<file path="src/rtl/display_pkg.sv">
// Shared constants for the multiplexed 7-segment scanner:
// segment bit positions and the hex glyph table.
package display_pkg;

  localparam int SEG_A  = 0;
  localparam int SEG_B  = 1;
  localparam int SEG_C  = 2;
  localparam int SEG_D  = 3;
  localparam int SEG_E  = 4;
  localparam int SEG_F  = 5;
  localparam int SEG_G  = 6;
  localparam int SEG_DP = 7;

  typedef logic [6:0] glyph_t;

  // Active-high glyphs, bit order g..a
  localparam glyph_t HEX_GLYPH [16] = '{
    7'h3F, 7'h06, 7'h5B, 7'h4F,
    7'h66, 7'h6D, 7'h7D, 7'h07,
    7'h7F, 7'h6F, 7'h77, 7'h7C,
    7'h39, 7'h5E, 7'h79, 7'h71
  };

endpackage

</file>
<file path="src/rtl/hex_seg_decoder.sv">
// Hex nibble to active-high 7-segment glyph.
// Purely combinational table lookup.
module hex_seg_decoder
  import display_pkg::*;
(
  input  logic [3:0] nib,
  output logic [6:0] seg
);

  assign seg = HEX_GLYPH[nib];

endmodule

</file>
<file path="src/rtl/display_7seg_scan.sv">
// Time-multiplexed hex display scanner with shadow
// registers, leading-zero blanking and PWM brightness.
module display_7seg_scan
  import display_pkg::*;
#(
  parameter int DIGITS         = 4,
  parameter int PRESCALE       = 50000,
  parameter int SEG_ACTIVE_LOW = 1,
  parameter int SEL_ACTIVE_LOW = 1
) (
  input  logic                  CLK,
  input  logic                  RSTN,
  input  logic [4*DIGITS-1:0]   DATA,
  input  logic [DIGITS-1:0]     DP,
  input  logic                  LOAD,
  input  logic                  BLANK_LZ,
  input  logic [2:0]            BRIGHT,
  output logic [7:0]            SEG,
  output logic [DIGITS-1:0]     SEG_SEL
);

  localparam int PW = $clog2(PRESCALE);
  localparam int IW = (DIGITS > 1) ? $clog2(DIGITS) : 1;
  localparam int unsigned STEP = PRESCALE / 8;

  localparam logic SEG_INV = (SEG_ACTIVE_LOW != 0);
  localparam logic SEL_INV = (SEL_ACTIVE_LOW != 0);

  localparam logic [PW-1:0] CNT_LAST = PW'(PRESCALE - 1);
  localparam logic [IW-1:0] IDX_LAST = IW'(DIGITS - 1);

  logic [PW-1:0]         cnt;
  logic [IW-1:0]         idx;
  logic [4*DIGITS-1:0]   data_q;
  logic [DIGITS-1:0]     dp_q;
  logic [2:0]            bright_q;
  logic [7:0]            seg_q;
  logic [DIGITS-1:0]     sel_q;

  logic                  wrap;
  logic [DIGITS-1:0]     blank;
  logic [3:0]            cur_nib;
  logic                  cur_dp;
  logic                  cur_blank;
  logic [31:0]           lim;
  logic                  on;
  logic [6:0]            glyph;
  logic [7:0]            seg_d;
  logic [DIGITS-1:0]     sel_d;

  assign wrap = (cnt == CNT_LAST);

  always_ff @(posedge CLK or negedge RSTN) begin
    if (!RSTN) begin
      cnt      <= '0;
      idx      <= '0;
      bright_q <= '0;
    end else begin
      cnt <= wrap ? '0 : cnt + 1'b1;
      if (wrap) begin
        idx <= (idx == IDX_LAST) ? '0 : idx + 1'b1;
      end
      if (cnt == '0) begin
        bright_q <= BRIGHT;
      end
    end
  end

  always_ff @(posedge CLK or negedge RSTN) begin
    if (!RSTN) begin
      data_q <= '0;
      dp_q   <= '0;
    end else if (LOAD) begin
      data_q <= DATA;
      dp_q   <= DP;
    end
  end

  // Zero run from the most significant digit downwards
  always_comb begin
    logic zacc;
    zacc  = 1'b1;
    blank = '0;
    for (int i = DIGITS - 1; i >= 0; i--) begin
      zacc     = zacc && (data_q[4*i +: 4] == 4'h0);
      blank[i] = BLANK_LZ && zacc && !dp_q[i] && (i != 0);
    end
  end

  always_comb begin
    cur_nib   = '0;
    cur_dp    = 1'b0;
    cur_blank = 1'b0;
    for (int i = 0; i < DIGITS; i++) begin
      if (idx == IW'(i)) begin
        cur_nib   = data_q[4*i +: 4];
        cur_dp    = dp_q[i];
        cur_blank = blank[i];
      end
    end
  end

  hex_seg_decoder u_dec (
    .nib (cur_nib),
    .seg (glyph)
  );

  // Count 0 is the dead cycle between slots
  always_comb begin
    lim = (32'(bright_q) + 32'd1) * STEP;
    on  = (cnt != '0)
       && (32'(cnt) < lim)
       && !cur_blank;
  end

  always_comb begin
    seg_d = '0;
    sel_d = '0;
    if (on) begin
      seg_d[SEG_G:SEG_A] = glyph;
      seg_d[SEG_DP]      = cur_dp;
      for (int i = 0; i < DIGITS; i++) begin
        sel_d[i] = (idx == IW'(i));
      end
    end
  end

  always_ff @(posedge CLK or negedge RSTN) begin
    if (!RSTN) begin
      seg_q <= '0;
      sel_q <= '0;
    end else begin
      seg_q <= seg_d;
      sel_q <= sel_d;
    end
  end

  assign SEG     = seg_q ^ {8{SEG_INV}};
  assign SEG_SEL = sel_q ^ {DIGITS{SEL_INV}};

endmodule

</file>
<file path="config.mk">
export PLATFORM = asap7
export DESIGN_NAME = display_7seg_scan
export DESIGN_NICKNAME = d
export VERILOG_FILES = /design/src/rtl/display_pkg.sv /design/src/rtl/hex_seg_decoder.sv /design/src/rtl/display_7seg_scan.sv
export SDC_FILE = /design/constraint.sdc
export NUM_CORES = 1
export LEC_CHECK = 0
export ABC_AREA = 1
export BUFFER_PORTS_ARGS = -buffer_cell BUFx2_ASAP7_75t_R
export CAP_MARGIN = 30
export CELL_PAD_IN_SITES_DETAIL_PLACEMENT = 1
export CELL_PAD_IN_SITES_GLOBAL_PLACEMENT = 2
export CORE_MARGIN = 1.2
export CORE_UTILIZATION = 44
export CORNER = BC
export CTS_CLUSTER_DIAMETER = 50
export CTS_CLUSTER_SIZE = 28
export DETAILED_ROUTE_END_ITERATION = 10
export PLACE_DENSITY = 0.91
export SYNTH_ARGS = -nofsm -noshare
export SYNTH_HDL_FRONTEND = slang
export SYNTH_SLANG_ARGS = --single-unit
</file>
<file path="constraint.sdc">
# times in ps, capacitances in fF
create_clock -name CLK -period 490 [get_ports CLK]
set_input_delay 147 -clock CLK [delete_from_list [all_inputs] [get_ports CLK]]
set_output_delay 147 -clock CLK [all_outputs]
set_load 2 [all_outputs]
</file>
==> reports/qor.csv <==
stage;metric;value;unit
min_path;hold_sp;cnt[0]$_DFF_PN0_;
worst_setup_path;reg2reg path depth;9;
cts;Hold Buf Count CTS;0;
timing;Final TNS setup;0;ps
worst_setup_path;Worst Setup Path Type;flip-flop to flip-flop;
routing;First-pass DRT Iterations;2;
global_route;first-pass GRT wire length;1.43;mm
power_and_ir_drop;VDD IR-drop max;2200;uV
synth;sequential-to-total area share from yosys stat;0.412;
placed_design;Final GP Congestion;0.541;
worst_setup_path;Critical Path AT;344;ps
min_path;WHS Endpoint;cnt[0]$_DFF_PN0_;
worst_setup_path;Max FO, Critical Path;12;
floorplan;row count;38;
timing;Slew HR;0.447;
routing;Final ANT Viol Nets;0;
cts;H-tree depth;2;
routing;Post-Route WL;842;um
worst_setup_path;CP Launch Type;flip-flop;
power_and_ir_drop;Power Density;5410;mW/mm^2
global_route;gr usage total;0.0656;
routing;drt drc;0;
synth;number of warnings issued by yosys;1;
timing;RSZ-0062 raised after global routing;false;
power_and_ir_drop;leakage;26.2;nW
cts;postcts setup bufs;0;
placed_design;DP Wirelength;674;um
timing;Final Critical Period;303;ps
worst_setup_path;RR Startpoint;bright_q[0]$_DFFE_PN0P_;
cts;post-cts gate resize count;0;
layout;Final Util;0.512;
floorplan;Die X;12.9;um
cts;Worst-path clk slew;36;ps
layout;Antenna Cells;0;
global_route;largest net degree at the start of global routing;54;
timing;endpoints failing setup;0;
min_path;worst min-delay path class;flip-flop to flip-flop;
layout;NumNets Final;445;
timing;Final Cycle Share;0.619;
min_path;hold path cells;0;
floorplan;core area;107;um^2
worst_setup_path;Critical Path Start;bright_q[0]$_DFFE_PN0P_;
routing;total vias in the final route;3039;
timing;WHS;31.9;ps
synth;Syn Inst Count;336;
worst_setup_path;Critical Path RT;530;ps
layout;proportion of layout cells with a drive suffix above 1;0.248;
floorplan;Initial Util;0.454;
synth;Async S/R FF share, synth;1.00;
worst_setup_path;reg-to-reg endpoint;seg_q[7]$_DFF_PN0_;
cts;CTS tree;done;
worst_setup_path;Worst setup EP type;flip-flop;
timing;f_max;3300;MHz
cts;Clock Tree Root;BUFx2;
worst_setup_path;FF-to-FF setup slack;187;ps
floorplan;Chip Height;12.9;um
global_route;vias in the first global route;2984;
synth;ys flop type;DFFASRHQNx1;
cts;clock sink count;53;
global_route;grt ovf;0;
routing;DRT iter0 DRCs;67;
job;max-cap viol count;0;
placed_design;worst slack, placed;188;ps
cts;CTS max path bufs;2;
timing;Final Skew;5.73;ps
cts;worst skew pair latency;46;ps
synth;count of different cell masters after synthesis;39;
synth;Mapped Area;48.8;um^2
timing;Final Hold Vio Count;0;
floorplan;die area;167;um^2
placed_design;IO buf count;38;
routing;routed len/inst;1.70;um
timing;Worst Max-Slew Pin Slew;177;ps
timing;PnR worst setup slack;187;ps
cts;CTS Buf Count;5;
synth;register bit total from synthesis;53;
layout;Syn-to-layout area delta;12.9;%
synth;Avg Cell Area, Syn;0.145;um^2
outcome;outcome;finished, final reports clean;
routing;vias per cell;6.14;
timing;fin. max-slew vios;0;
floorplan;num ports;39;
critical path: stages, from the launching register on:
cell and delay (ps):
DFFASRHQNx1 88, XNOR2x1 33, AOI21x1 19, XOR2x2 27, NOR2x1 9, NOR2x1 9
OAI21x1 12, AOI21x1 9, OAI21x1 70, NOR2x1 18
kinds of logic after synthesis:
kind of cell / count (synthesis) / synth area share
simple gates: 125 / 0.263
compound gates: 91 / 0.203
flops: 53 / 0.412
buf+inv: 53 / 0.0780
xor+xnor: 13 / 0.0436
other cells: 1 / 0.000896
state kept, by name, indices dropped and copies added (netlist names):
register  flops
bright_q      3
idx           2
cnt          16
data_q       16
seg_q         8
dp_q          4
sel_q         4
per-stage QoR:
stage | cell area [um^2] | cells | total power [mW]
floorplan | 51.1 | 388 | 0.200
global placement | 54.1 | 487 | 0.214
detailed placement | 54.1 | 487 | 0.215
CTS | 55.1 | 495 | 0.301
global route | 55.1 | 495 | 0.309
finish | 55.1 | 495 | 0.298
where the power goes:
group,total [mW],leakage [nW],switching [mW],internal (mW)
combinational,0.0720,19.6,0.0404,0.0315
clock,0.0877,0.589,0.0561,0.0316
sequential,0.138,5.97,0.00960,0.129
how the worst max path moves through the flow:
| stage | endpoint |
|---|---|
| finish | seg_q[7]$_DFF_PN0_ |
| global route | sel_q[3]$_DFF_PN0_ |
| CTS | seg_q[7]$_DFF_PN0_ |
| detailed placement | sel_q[3]$_DFF_PN0_ |
| global placement | sel_q[3]$_DFF_PN0_ |
| floorplan | seg_q[5]$_DFF_PN0_ |
cell usage in the layout, fill, tap and decap left out:
cell type	netlist	routed
XOR2x2	9	9
XNOR2x2	1	1
OA211x2	1	1
NOR3x1	3	3
INVx4	1	1
OAI22x1	6	6
OR2x2	1	1
INVx3	2	3
CKINVDCx5p33	0	1
NAND2x2	1	1
TIEHIx1	1	53
BUFx12	0	1
INVx1	30	30
XOR2x1	2	2
AND5x1	1	1
INVx2	5	5
OA22x2	3	3
OA21x2	8	8
AND2x2	13	13
BUFx2	7	43
NOR2x2	11	11
AOI22x1	1	1
NAND3x2	2	2
DFFASRHQNx1	53	53
AO32x1	1	1
AND3x1	7	7
AOI221x1	1	1
AO21x1	35	35
OR3x1	1	1
NOR2x1	50	50
AOI211x1	1	1
NAND2x1	23	23
OAI21x1	16	16
NAND3x1	6	6
XNOR2x1	1	1
AND4x1	6	6
AOI21x1	18	18
metal layers:
metal,vias to the layer above,GRT usage,wire [um],part of all wire
M7,-,0,0,0
M6,0,0,0,0
M5,0,0.0151,20,0.024
M4,23,0.0208,49,0.058
M3,105,0.131,417,0.50
M2,1711,0.154,354,0.42
M1,1200,-,-,-
layout make-up:
cell class	instances	area, um^2
clock buffers	6	0.598
clock inverters	2	0.394
fillers	744	52.4
inverters	38	1.84
multi-input cells	229	24.9
flip-flops and latches	53	20.1
well taps	76	2.22
tie cells	53	2.32
repair buffers	38	2.77
synthesized netlist by cell type, drive strengths merged, types with 8 or more instances:
master | count | area, um^2
BUF | 15 | 1.97
AND2 | 13 | 1.14
AOI21 | 18 | 2.10
XOR2 | 11 | 1.79
NOR2 | 61 | 5.98
INV | 38 | 1.84
NAND3 | 8 | 1.55
OAI21 | 16 | 1.87
DFFASRHQN | 53 | 20.1
AO21 | 35 | 3.06
NAND2 | 24 | 2.16
OA21 | 8 | 0.816
No activity file was read; power rests on OpenSTA's default activity.
